File: config.mk
export PLATFORM = ihp-sg13g2
export DESIGN_NAME = rca_seq_ctrl_flat
export DESIGN_NICKNAME = d
export VERILOG_FILES = /design/src/rtl/rca_seq_ctrl_pkg.sv /design/src/rtl/rca_seq_ctrl_if.sv /design/src/rtl/rca_seq_ctrl_nibble_add.sv /design/src/rtl/rca_seq_ctrl.sv /design/src/flat_wrapper.sv
export SDC_FILE = /design/constraint.sdc
export NUM_CORES = 1
export LEC_CHECK = 0
export BUFFER_PORTS_ARGS = -buffer_cell sg13g2_buf_4
export CAP_MARGIN = 20
export CORE_ASPECT_RATIO = 1.5
export CORE_UTILIZATION = 45
export DETAILED_ROUTE_END_ITERATION = 8
export PLACE_DENSITY = 0.65
export SYNTH_ARGS = -nofsm -noshare
export SYNTH_HDL_FRONTEND = slang
export SYNTH_SLANG_ARGS = --single-unit
File: constraint.sdc
create_clock -name clk -period 1.3 [get_ports clk]
set_clock_uncertainty 0.2 [all_clocks]
set_input_delay 0.13 -clock clk [delete_from_list [all_inputs] [get_ports clk]]
set_output_delay 0.13 -clock clk [all_outputs]
set_load 0.03 [all_outputs]
File: src/rtl/rca_seq_ctrl_pkg.sv
// Shared types and constants for the nibble-serial add/subtract sequencer.
// Build option: RCA_SEQ_OVF_EN adds the signed-overflow flag.
package rca_seq_pkg;

  typedef enum logic [1:0] {IDLE, RUN, DONE} rca_seq_state_t;

  localparam int SLICE_W = 4;

  function automatic int idx_w(input int n);
    return (n > 1) ? $clog2(n) : 1;
  endfunction

endpackage

File: src/rtl/rca_seq_ctrl_if.sv
// Request/response bundle of rca_seq_ctrl (valid/ready on both sides).
// Build option: RCA_SEQ_OVF_EN adds out_ovf.
interface rca_seq_ctrl_if
  import rca_seq_pkg::*;
#(
  parameter int N_SLICES = 4
);
  localparam int W = SLICE_W * N_SLICES;

  logic         in_valid;
  logic         in_ready;
  logic [W-1:0] in_a;
  logic [W-1:0] in_b;
  logic         in_cin;
  logic         in_sub;
  logic         out_valid;
  logic         out_ready;
  logic [W-1:0] out_sum;
  logic         out_cout;
  logic         busy;
`ifdef RCA_SEQ_OVF_EN
  logic         out_ovf;
`endif

  modport master (
    output in_valid, in_a, in_b, in_cin, in_sub,
    output out_ready,
    input  in_ready, out_valid, out_sum,
    input  out_cout, busy
`ifdef RCA_SEQ_OVF_EN
    , input out_ovf
`endif
  );

  modport slave (
    input  in_valid, in_a, in_b, in_cin, in_sub,
    input  out_ready,
    output in_ready, out_valid, out_sum,
    output out_cout, busy
`ifdef RCA_SEQ_OVF_EN
    , output out_ovf
`endif
  );

endinterface

File: src/rtl/rca_seq_ctrl_nibble_add.sv
// Combinational 4-bit ripple-carry adder; also exposes the carry into
// bit 3 so the caller can derive signed overflow.
module nibble_add (
  input  logic [3:0] i_a,
  input  logic [3:0] i_b,
  input  logic       i_cin,
  output logic [3:0] o_s,
  output logic       o_cout,
  output logic       o_c3
);

  logic [4:0] w_c;

  always_comb begin
    w_c    = '0;
    o_s    = '0;
    w_c[0] = i_cin;
    for (int i = 0; i < 4; i++) begin
      o_s[i]   = i_a[i] ^ i_b[i] ^ w_c[i];
      w_c[i+1] = (i_a[i] & i_b[i]) |
                 (i_a[i] & w_c[i]) |
                 (i_b[i] & w_c[i]);
    end
  end

  assign o_cout = w_c[4];
  assign o_c3   = w_c[3];

endmodule

File: src/rtl/rca_seq_ctrl.sv
// Wide add/subtract built from one nibble adder, LS nibble first.
// Build option: RCA_SEQ_OVF_EN adds a signed-overflow output.
module rca_seq_ctrl
  import rca_seq_pkg::*;
#(
  parameter int N_SLICES = 4
) (
  input  logic         clk,
  input  logic         rst,
  rca_seq_ctrl_if.slave bus
);

  localparam int W    = SLICE_W * N_SLICES;
  localparam int IDXW = idx_w(N_SLICES);
  localparam logic [IDXW-1:0] LAST = IDXW'(N_SLICES - 1);

  rca_seq_state_t r_state;
  rca_seq_state_t w_next;

  logic [IDXW-1:0] r_idx;
  logic            r_carry;
  logic [W-1:0]    r_a;
  logic [W-1:0]    r_b;
  logic [W-1:0]    r_sum;

  logic [SLICE_W-1:0] w_s;
  logic               w_cout;
  logic               w_c3;
  logic               w_accept;
  logic               w_run;
  logic               w_last;

  always_ff @(posedge clk) begin
    if (rst) r_state <= IDLE;
    else     r_state <= w_next;
  end

  always_comb begin
    w_next   = r_state;
    w_accept = 1'b0;
    unique case (r_state)
      IDLE: begin
        if (bus.in_valid) begin
          w_accept = 1'b1;
          w_next   = RUN;
        end
      end
      RUN:  if (r_idx == LAST) w_next = DONE;
      DONE: if (bus.out_ready) w_next = IDLE;
      default: w_next = IDLE;
    endcase
  end

  assign w_run  = (r_state == RUN);
  assign w_last = w_run && (r_idx == LAST);

  // Operands shift right so the slice always sees the low nibble.
  always_ff @(posedge clk) begin
    if (rst) begin
      r_idx   <= '0;
      r_carry <= 1'b0;
      r_a     <= '0;
      r_b     <= '0;
      r_sum   <= '0;
    end else if (w_accept) begin
      r_a     <= bus.in_a;
      r_b     <= bus.in_sub ? ~bus.in_b : bus.in_b;
      r_carry <= bus.in_sub ? 1'b1 : bus.in_cin;
      r_idx   <= '0;
    end else if (w_run) begin
      r_a     <= r_a >> SLICE_W;
      r_b     <= r_b >> SLICE_W;
      r_carry <= w_cout;
      r_idx   <= w_last ? '0 : r_idx + 1'b1;
      r_sum[{r_idx, 2'b00} +: SLICE_W] <= w_s;
    end
  end

  nibble_add u_nib (
    .i_a    (r_a[SLICE_W-1:0]),
    .i_b    (r_b[SLICE_W-1:0]),
    .i_cin  (r_carry),
    .o_s    (w_s),
    .o_cout (w_cout),
    .o_c3   (w_c3)
  );

`ifdef RCA_SEQ_OVF_EN
  logic r_ovf;

  always_ff @(posedge clk) begin
    if (rst)         r_ovf <= 1'b0;
    else if (w_last) r_ovf <= w_c3 ^ w_cout;
  end

  assign bus.out_ovf = r_ovf;
`else
  logic w_unused_c3;
  assign w_unused_c3 = w_c3;
`endif

  assign bus.in_ready  = (r_state == IDLE);
  assign bus.out_valid = (r_state == DONE);
  assign bus.busy      = (r_state != IDLE);
  assign bus.out_sum   = r_sum;
  assign bus.out_cout  = r_carry;

endmodule

File: src/flat_wrapper.sv
// flat-port wrapper written by rule: the top's interface ports become plain ports
module rca_seq_ctrl_flat import rca_seq_pkg::*;
#(
  parameter int N_SLICES = 4
)
  (clk, rst, bus_in_valid, bus_in_a, bus_in_b, bus_in_cin, bus_in_sub, bus_out_ready, bus_in_ready, bus_out_valid, bus_out_sum, bus_out_cout, bus_busy);
  rca_seq_ctrl_if #(.N_SLICES(N_SLICES)) bus_i ();
  input  logic clk;
  input  logic rst;
  input wire logic [$bits(bus_i.in_valid)-1:0] bus_in_valid;
  input wire logic [$bits(bus_i.in_a)-1:0] bus_in_a;
  input wire logic [$bits(bus_i.in_b)-1:0] bus_in_b;
  input wire logic [$bits(bus_i.in_cin)-1:0] bus_in_cin;
  input wire logic [$bits(bus_i.in_sub)-1:0] bus_in_sub;
  input wire logic [$bits(bus_i.out_ready)-1:0] bus_out_ready;
  output wire logic [$bits(bus_i.in_ready)-1:0] bus_in_ready;
  output wire logic [$bits(bus_i.out_valid)-1:0] bus_out_valid;
  output wire logic [$bits(bus_i.out_sum)-1:0] bus_out_sum;
  output wire logic [$bits(bus_i.out_cout)-1:0] bus_out_cout;
  output wire logic [$bits(bus_i.busy)-1:0] bus_busy;
  assign bus_i.in_valid = bus_in_valid;
  assign bus_i.in_a = bus_in_a;
  assign bus_i.in_b = bus_in_b;
  assign bus_i.in_cin = bus_in_cin;
  assign bus_i.in_sub = bus_in_sub;
  assign bus_i.out_ready = bus_out_ready;
  assign bus_in_ready = bus_i.in_ready;
  assign bus_out_valid = bus_i.out_valid;
  assign bus_out_sum = bus_i.out_sum;
  assign bus_out_cout = bus_i.out_cout;
  assign bus_busy = bus_i.busy;
  rca_seq_ctrl #(.N_SLICES(N_SLICES)) u_core (.clk(clk), .rst(rst), .bus(bus_i));
endmodule
==> results.json, run 1 <==
{
  "status": "completed",
  "die_h_um": 166.0,
  "synth_top_cell_area_share_pct": 50.43,
  "p_leak_nw": 292.1,
  "r2r_cells": 5,
  "synth_top_cell_by_area": "dfrbpq_1",
  "insertion_delay_ns": 0.24,
  "ys_top_cells_by_count": "dfrbpq_1, a21oi_1, nand2_1",
  "ctsRootBufferMaster": "buf_4",
  "p_per_area_nw_per_um2": 474.3,
  "setup_viol": 0,
  "clk_path_buf_depth": 2,
  "io_pins": 58,
  "nets": 525,
  "floorplan.rows": 34,
  "ys_warn_count": 1,
  "drt_first_iter_violations": 115,
  "grt_max_degree": 9,
  "cap_violations": 0,
  "synthCells": 310,
  "ys.flop_type": "dfrbpq_1",
  "drt-pass1-iter-count": 4,
  "worstMarginPinSlew_ns": 0.2723,
  "peakVddDrop_uv": 4294,
  "ys_ff_latch": 53,
  "wl_per_cell_um": 20.97,
  "totalWireLength_mm": 10.23,
  "cts_tree": "done",
  "critPathArrivalTime_ns": 1.15,
  "overflow": 0,
  "hold_violations": 0,
  "timing.critical_path.slowest_stage_cell": "o21ai_1",
  "viasPerCell": 5.279,
  "critPathLaunchType": "flip-flop",
  "grt_pass1_wl_mm": 16.50,
  "drcViolationCount": 0,
  "tap_cells": 0,
  "ys_seq_area_share_pct": 50.43,
  "crit_type": "flip-flop to flip-flop",
  "holdPathStages": 3,
  "ys_types": 28,
  "die_area_um2": 20310,
  "utilization_pct": 65.08,
  "period_needed_ns": 1.239,
  "avgSynthCellArea_um2": 16.61,
  "maxSlewHeadroom_pct": 89.14,
  "rsz0062_at_grt": "no",
  "die_w_um": 122.3,
  "initial_core_util_pct": 46.12,
  "post-dp-hpwl_mm": 7.765,
  "path_max_fanout": 4,
  "timing.critical_path.cells": "nor2_2, nor3_2, o21ai_1, nand3_1, a21oi_1",
  "grt_usage_pct": 7.194,
  "area_delta_synth_final_pct": 41.12,
  "slowest_delay_ns": 0.24,
  "drive_gt1_share_pct": 24.39,
  "drv_slew": 0,
  "period_share_pct": 95.28,
  "r2r_start": "u_core.bus.out_cout$_SDFFE_PP0P_",
  "synth_area_leaders": "dfrbpq_1, a21oi_1, a22oi_1",
  "core_um2": 11170,
  "yosysMostFrequentCell": "dfrbpq_1",
  "tns_ns": 0,
  "crit_start": "u_core.bus.out_cout$_SDFFE_PP0P_",
  "crit_path_end_kind": "flip-flop",
  "grt_pass1_vias": 2651,
  "num_vias": 2576,
  "clkTransAtPathRegs_ns": 0.06,
  "cts.sinks": 53,
  "postRouteAntennaNets": 0,
  "antenna_found_initial": 0,
  "hold_class": "input pin to flip-flop",
  "syn_area_um2": 5149,
  "hp-start": "rst",
  "port_buffers": 57,
  "drv_fanout": 0,
  "h-tree-depth": 3,
  "diodes": 0,
  "numCtsBuffers": 9,
  "critPathRequiredTime_ns": 1.21,
  "whs_ns": 0.01254,
  "gp_congestion": 0.4954,
  "max_freq_mhz": 807.3
}
## worst paths after layout
path / endpoint / slack [ns]
setup / recovery: u_core.bus.out_sum[2]$_SDFFE_PP0P_ / 0.06
hold reg to reg: u_core.bus.out_sum[1]$_SDFFE_PP0P_ / 0.10
hold / removal: u_core.bus.out_sum[5]$_SDFFE_PP0P_ / 0.01
setup reg to reg: u_core.bus.out_sum[2]$_SDFFE_PP0P_ / 0.06
## layer usage
metal | GRT usage (%) | wire length, µm
Metal4 | 0 | 135
Metal2 | 20.01 | 6267
Metal3 | 9.637 | 3830
Metal5 | 0 | 0
## placed cells by master (no fill, tap or decap), types with 4 or more instances in the layout
master         count
a21oi_1           46
a22oi_1           28
and2_1             7
buf_1             27
buf_2             10
buf_4             68
dfrbpq_1          47
dfrbpq_2           6
dlygate4sd3_1     34
inv_1              8
nand2_1           40
nand2_2           21
nand3_1           17
nor2_1             4
nor2_2             5
nor2b_1            9
nor3_1             5
nor3_2             4
o21ai_1            6
or4_1              4
tiehi             53
xnor2_1            4
xor2_1            19
## state kept, by name, summed over array words and instances (netlist names)
signal	count
u_core.bus.out_cout	1
u_core.bus.out_sum	16
u_core.r_a	16
u_core.r_b	16
u_core.r_idx	2
u_core.r_state	2
## cell type report
type	instances	area (µm²)
clock inverters	3	16.33
inverters	5	27.22
flip-flops and latches	53	2607
clock buffers	9	130.6
multi-input cells	233	2355
repair buffers	132	1745
tie cells	53	384.7
fillers	568	3899
## power breakdown
part,switching (mW),internal [mW],total (mW)
sequential,0.0422,2.30,2.34
clock,0.355,0.263,0.618
combinational,0.239,0.245,0.484
## kinds of logic (layout without fill, tap and decap cells)
logic type	Yosys count	count (layout)	synth area share (%)
flops	53	53	50.43
other cells	1	53	0.1410
buf+inv	23	149	4.159
xor+xnor	23	23	6.485
simple gates	125	125	22.31
compound gates	85	85	16.47
## worst max-delay path, delay by kind of cell, from the launching register on
family	cells	cell delay (ns)
AND/OR/NAND/NOR	3	0.38
AO/OA/AOI/OAI	2	0.32
flip-flops	1	0.22
## repair_timing
action | 4_1_cts | 5_1_grt
endpoints found under the hold margin | 35 | 0
setup buffers | 0 | 1
setup endpoints to repair | 0 | 43
hold buffers | 34 | 0
resized for setup | 0 | 16
## metrics by stage
step	worst slack [ns]	total power [mW]	instances	instance area [µm²]
final	0.06130	3.446	488	7267
after global routing	0.003177	3.582	488	7267
after CTS	0.03777	3.463	487	7203
after detailed placement	0.05736	2.780	441	6501
after global placement	0.06749	2.776	441	6501
after floorplan	0.03756	2.612	362	5527
(Power assumes the default switching activity.)
==> inputs of run 2 (changes only) <==
--- a/config.mk
+++ b/config.mk
@@ -10,7 +10,9 @@
 export CORE_ASPECT_RATIO = 1.5
 export CORE_UTILIZATION = 45
 export DETAILED_ROUTE_END_ITERATION = 8
+export HOLD_SLACK_MARGIN = 0.15
 export PLACE_DENSITY = 0.65
 export SYNTH_ARGS = -nofsm -noshare
 export SYNTH_HDL_FRONTEND = slang
+export SYNTH_HIERARCHICAL = 1
 export SYNTH_SLANG_ARGS = --single-unit
==> results.json, run 2 <==
{
  "status": "finished with violations",
  "violations": "negative setup slack",
  "floorplan.rows": 33,
  "r2r_slack_ns": 0.06,
  "period_needed_ns": 1.314,
  "hold_class": "flip-flop to flip-flop",
  "r2r_start": "u_core/r_a[0]$_SDFFE_PP0P_",
  "h-tree-depth": 3,
  "overflow": 0,
  "pwr-share-clk_pct": 17.0,
  "crit_path_end": "u_core/r_b[13]$_SDFFE_PP0P_",
  "r2r_cells": 6,
  "crit_type": "input pin to flip-flop",
  "postPlaceCellArea_um2": 6265,
  "ys_seq_area_share_pct": 52.56,
  "ys_warn_count": 5,
  "die_h_um": 163.3,
  "crit_path_end_kind": "flip-flop",
  "path_max_fanout": 1,
  "critPathArrivalTime_ns": 1.22,
  "synth_comb_area_leader": "simple AND/OR/NAND/NOR gates",
  "synth_top_cell_by_area": "dfrbpq_1",
  "yosysMostFrequentCell": "nand2_1",
  "p_leak_nw": 237.6,
  "syn_area_um2": 4941,
  "area_delta_synth_final_pct": 59.38,
  "maxSlewHeadroom_pct": 90.50,
  "post-dp-hpwl_mm": 7.653,
  "totalWireLength_mm": 10.93,
  "drv_slew": 0,
  "internal-power_mw": 2.936,
  "cts_tree": "done",
  "core_um2": 10600,
  "hold_violations": 0,
  "io_pins": 58,
  "clkTransAtPathRegs_ns": 0.05,
  "max_freq_mhz": 761.0,
  "critPathRequiredTime_ns": 1.20,
  "port_buffers": 57,
  "grt_pass1_wl_mm": 17.46,
  "switchingPower_mw": 0.6519,
  "critPathLaunchType": "input pin",
  "grt_pass1_vias": 2721,
  "die_area_um2": 19690,
  "initial_core_util_pct": 46.62,
  "worstMarginPinSlew_ns": 0.2383,
  "nets": 569,
  "synth_area_leaders": "dfrbpq_1, nand2_1, a21oi_1",
  "drt_first_iter_violations": 243,
  "cts.sinks": 53,
  "tap_cells": 0,
  "drcViolationCount": 0,
  "drv_fanout": 0,
  "insertion_delay_ns": 0.23,
  "synthXorXnorAreaFrac_pct": 7.640,
  "swShare_pct": 18.17,
  "pwr-share-comb_pct": 17.3,
  "die_w_um": 120.6,
  "synth_simple_gate_area_share_pct": 17.59,
  "diodes": 0,
  "p_total_mw": 3.589,
  "period_share_pct": 101.1,
  "ctsRootBufferMaster": "buf_4",
  "gp_congestion": 0.4921,
  "fin_area_um2": 7875,
  "synthCells": 304,
  "pwr-share-seq_pct": 65.8,
  "ys_types": 25,
  "viasPerCell": 5.158,
  "antenna_found_initial": 0,
  "fin_ws_ns": -0.01408,
  "p_per_area_nw_per_um2": 455.7,
  "cap_violations": 0,
  "ys.flop_type": "dfrbpq_1",
  "num_vias": 2744,
  "clk_path_buf_depth": 2,
  "grt_usage_pct": 7.977,
  "r2r-end": "u_core/bus.out_sum[1]$_SDFFE_PP0P_",
  "mostFrequentLayoutCells": "dlygate4sd3_1, nand2_1, buf_4, tiehi, dfrbpq_1",
  "rsz0062_at_grt": "yes",
  "setup_viol": 1,
  "peakVddDrop_uv": 4284,
  "synth_compound_gate_area_share_pct": 16.55,
  "ys_ff_latch": 53,
  "wl_per_cell_um": 20.55,
  "numCtsBuffers": 9,
  "crit_start": "bus_in_b[13]",
  "layout_commonest_cell": "dlygate4sd3_1",
  "postRouteAntennaNets": 0,
  "avgSynthCellArea_um2": 16.25,
  "drive_gt1_share_pct": 17.11,
  "grt_max_degree": 9,
  "drt-pass1-iter-count": 4,
  "ys_top_cells_by_count": "nand2_1, dfrbpq_1, a21oi_1",
  "synth_top_cell_area_share_pct": 52.56,
  "synth.area.mux_share_pct": 0
}
run 2: cell count changes after synthesis, moves of 8 or more:
cell,delta
nor2b_1,-8
nand2_2,-20
nand2b_1,+9
a221oi_1,+9
a21oi_1,-13
a22oi_1,-9
inv_1,+13
nand3_1,-12
nand2_1,+28
run 2: worst max-delay path, cell delays in order:
cell and delay [ns]:
dlygate4sd3_1 0.35, buf_4 0.09, xor2_1 0.10, dlygate4sd3_1 0.39, nand2_1 0.06, a21oi_1 0.09
run 2: per-stage QoR:
step                      worst slack (ns)  hold WS [ns]  util [%]   TNS, ns  std cells
final                             -0.01408        0.1475     74.30  -0.01408        532
after global routing              -0.04497        0.1602     74.30   -0.1325        532
after floorplan                   0.009603       0.04502         -         0        356
after detailed placement           0.02640       0.07389     59.12         0        429
after global placement             0.06622       0.07039     59.12         0        429
after CTS                          0.01466        0.1501     73.14         0        523
run 2: cell families (layout without fill, tap and decap cells):
kind of cell | Yosys count | after routing
buf+inv | 36 | 212
xor+xnor | 26 | 26
simple gates | 110 | 110
other cells | 1 | 53
compound gates | 78 | 78
flops | 53 | 53
run 2: per-layer routing:
layer,up-vias,wire length (µm),global-route usage (%)
Metal3,68,3894,9.759
Metal1,1477,-,-
Metal5,-,0,0
Metal4,0,434,0
Metal2,1199,6604,23.71
run 2: timing repair:
item                       4_1_cts  5_1_grt
setup endpoints to repair        0       40
hold buffers                    82        3
hold endpoints to repair        52        3
setup buffers                    0        9
gates resized for setup          0       13
run 2: how the worst min path moves through the flow:
stage          slack [ns]  cells past startpoint                        from                          end
3_5_place_dp         0.07                      2  u_core/r_b[5]$_SDFFE_PP0P_   u_core/r_b[5]$_SDFFE_PP0P_
4_1_cts              0.15                      2  u_core/r_b[7]$_SDFFE_PP0P_   u_core/r_b[3]$_SDFFE_PP0P_
3_3_place_gp         0.07                      2  u_core/r_b[5]$_SDFFE_PP0P_   u_core/r_b[5]$_SDFFE_PP0P_
5_1_grt              0.16                      2  u_core/r_a[5]$_SDFFE_PP0P_   u_core/r_a[5]$_SDFFE_PP0P_
2_1_floorplan        0.05                      2                bus_in_a[11]  u_core/r_a[11]$_SDFFE_PP0P_
6_report             0.15                      2  u_core/r_a[5]$_SDFFE_PP0P_   u_core/r_a[5]$_SDFFE_PP0P_
run 2: power by group through the flow:
stage               registers [mW]  clock network [mW]  logic [mW]
CTS                           2.36               0.634       0.583
finish                        2.36               0.609       0.619
global route                  2.36               0.697       0.672
floorplan                     2.40                   0       0.236
global placement              2.39                   0       0.404
detailed placement            2.40                   0       0.409
run 2: area by class of cell:
type	count	area (µm²)
Inverter	18	97.98
Tie cell	53	384.7
Sequential cell	53	2607
Clock inverter	3	16.33
Clock buffer	9	130.6
Timing Repair Buffer	182	2562
Multi-Input combinational cell	214	2076
Fill cell	470	2723
==> inputs of run 3 (changes only) <==
--- a/config.mk
+++ b/config.mk
@@ -12,7 +12,7 @@
 export DETAILED_ROUTE_END_ITERATION = 8
 export HOLD_SLACK_MARGIN = 0.15
 export PLACE_DENSITY = 0.65
+export SLEW_MARGIN = 5
 export SYNTH_ARGS = -nofsm -noshare
 export SYNTH_HDL_FRONTEND = slang
-export SYNTH_HIERARCHICAL = 1
 export SYNTH_SLANG_ARGS = --single-unit
==> results.json, run 3 (same netlist as run 1, synthesis figures left out) <==
{
  "status": "completed",
  "cts_tree": "done",
  "grt_pass1_wl_mm": 19.10,
  "antenna_found_initial": 0,
  "hold_class": "flip-flop to flip-flop",
  "crit_start": "bus_in_b[7]",
  "path_max_fanout": 1,
  "core_um2": 11170,
  "worst_path_most_repeated_cell": "dlygate4sd3_1",
  "setup_viol": 0,
  "mostFrequentLayoutCells": "dlygate4sd3_1, buf_4, tiehi, dfrbpq_1, a21oi_1",
  "pre_cts_ws_ns": 0.05736,
  "critPathLaunchType": "input pin",
  "timing.critical_path.cells": "dlygate4sd3_1, buf_4, xor2_1, dlygate4sd3_1, a22oi_1, a21oi_2",
  "grt_usage_pct": 8.275,
  "critPathArrivalTime_ns": 1.21,
  "overflow": 0,
  "drt_first_iter_violations": 112,
  "clk_path_buf_depth": 2,
  "timing.critical_path.slowest_stage_cell": "dlygate4sd3_1",
  "port_buffers": 57,
  "ctsRootBufferMaster": "buf_4",
  "diodes": 0,
  "critPathRequiredTime_ns": 1.22,
  "area_delta_synth_final_pct": 61.06,
  "initial_core_util_pct": 46.12,
  "tns_ns": 0,
  "postRouteAntennaNets": 0,
  "cts.sinks": 53,
  "tap_cells": 0,
  "viasPerCell": 5.323,
  "utilization_pct": 74.28,
  "h-tree-depth": 3,
  "cap_violations": 0,
  "insertion_delay_ns": 0.24,
  "floorplan.rows": 34,
  "fin_area_um2": 8294,
  "crit_type": "input pin to flip-flop",
  "drive_gt1_share_pct": 21.42,
  "die_area_um2": 20310,
  "r2r_cells": 5,
  "numCtsBuffers": 9,
  "drv_slew": 0,
  "post-dp-hpwl_mm": 7.765,
  "max_freq_mhz": 775.7,
  "r2r_slack_ns": 0.07,
  "p_total_mw": 3.590,
  "drv_fanout": 0,
  "r2r-end": "u_core.bus.out_sum[2]$_SDFFE_PP0P_",
  "io_pins": 58,
  "crit_path_end_kind": "flip-flop",
  "postPlaceCellArea_um2": 6501,
  "drcViolationCount": 0,
  "critPathBufInv": 3,
  "critPathTopFamily": "buffers and inverters",
  "p_leak_nw": 250.7,
  "clkTransAtPathRegs_ns": 0.05,
  "period_needed_ns": 1.289,
  "drt-pass1-iter-count": 4,
  "nets": 588,
  "hold_path_end": "u_core.r_b[0]$_SDFFE_PP0P_",
  "holdPathStages": 2,
  "gp_congestion": 0.4954,
  "die_h_um": 166.0,
  "layout_commonest_cell": "dlygate4sd3_1",
  "p_per_area_nw_per_um2": 432.9,
  "slowest_delay_ns": 0.38,
  "die_w_um": 122.3,
  "peakVddDrop_uv": 7313,
  "period_share_pct": 99.17,
  "worstMarginPinSlew_ns": 0.2601,
  "hp-start": "u_core.r_b[0]$_SDFFE_PP0P_",
  "num_vias": 2933,
  "wl_per_cell_um": 21.47,
  "fin_ws_ns": 0.01083,
  "totalWireLength_mm": 11.83,
  "maxSlewHeadroom_pct": 89.63,
  "grt_pass1_vias": 3009,
  "grt_max_degree": 9,
  "r2r_start": "u_core.r_b[0]$_SDFFE_PP0P_",
  "hold_violations": 0
}
## run 3: layer usage
layer | GRT usage, % | wire, µm | up-vias
Metal5 | 0 | 13 | -
Metal4 | 0.08768 | 134 | 6
Metal3 | 10.60 | 4226 | 46
Metal2 | 23.52 | 7453 | 1328
Metal1 | - | - | 1553
## run 3: per-stage QoR
stage               cells  hold WS [ns]
floorplan             362       0.01646
global placement      441       0.08516
detailed placement    441       0.09066
CTS                   552        0.1508
global route          551        0.1610
finish                551        0.1484
## run 3: layout make-up
cell class | instances | area, µm²
fill | 498 | 2872
multi-input combinational | 233 | 2357
inverter | 5 | 27.22
clock buffer | 9 | 130.6
timing repair buffer | 195 | 2771
tie | 53 | 384.7
clock inverter | 3 | 16.33
sequential | 53 | 2607
## run 3: how the worst max path moves through the flow
stage / cells past startpoint / end / slack, ns
detailed placement: 5 / u_core.bus.out_cout$_SDFFE_PP0P_ / 0.06
finish: 6 / u_core.r_b[7]$_SDFFE_PP0P_ / 0.01
global route: 7 / u_core.r_b[13]$_SDFFE_PP0P_ / -0.0006
CTS: 6 / u_core.r_b[5]$_SDFFE_PP0P_ / 0.03
floorplan: 5 / u_core.bus.out_cout$_SDFFE_PP0P_ / 0.04
global placement: 5 / u_core.bus.out_cout$_SDFFE_PP0P_ / 0.07
## run 3: what timing repair did
item	4_1_cts	5_1_grt
hold buffers	99	3
endpoints found under the setup margin	0	45
hold endpoints to repair	53	6
gates resized for setup	0	16
setup buffers	0	1
## run 3: worst register-to-register path, stage by stage, from the launching register on
cell and delay [ns]:
dfrbpq_2 0.22, nor2_2 0.12, nor3_2 0.08, o21ai_1 0.23
nand3_1 0.18, a21oi_1 0.09
## run 3: power breakdown
part / internal [mW] / switching, mW
Clock: 0.263 / 0.364
Sequential: 2.30 / 0.0364
Combinational: 0.354 / 0.272
Total: 2.92 / 0.672
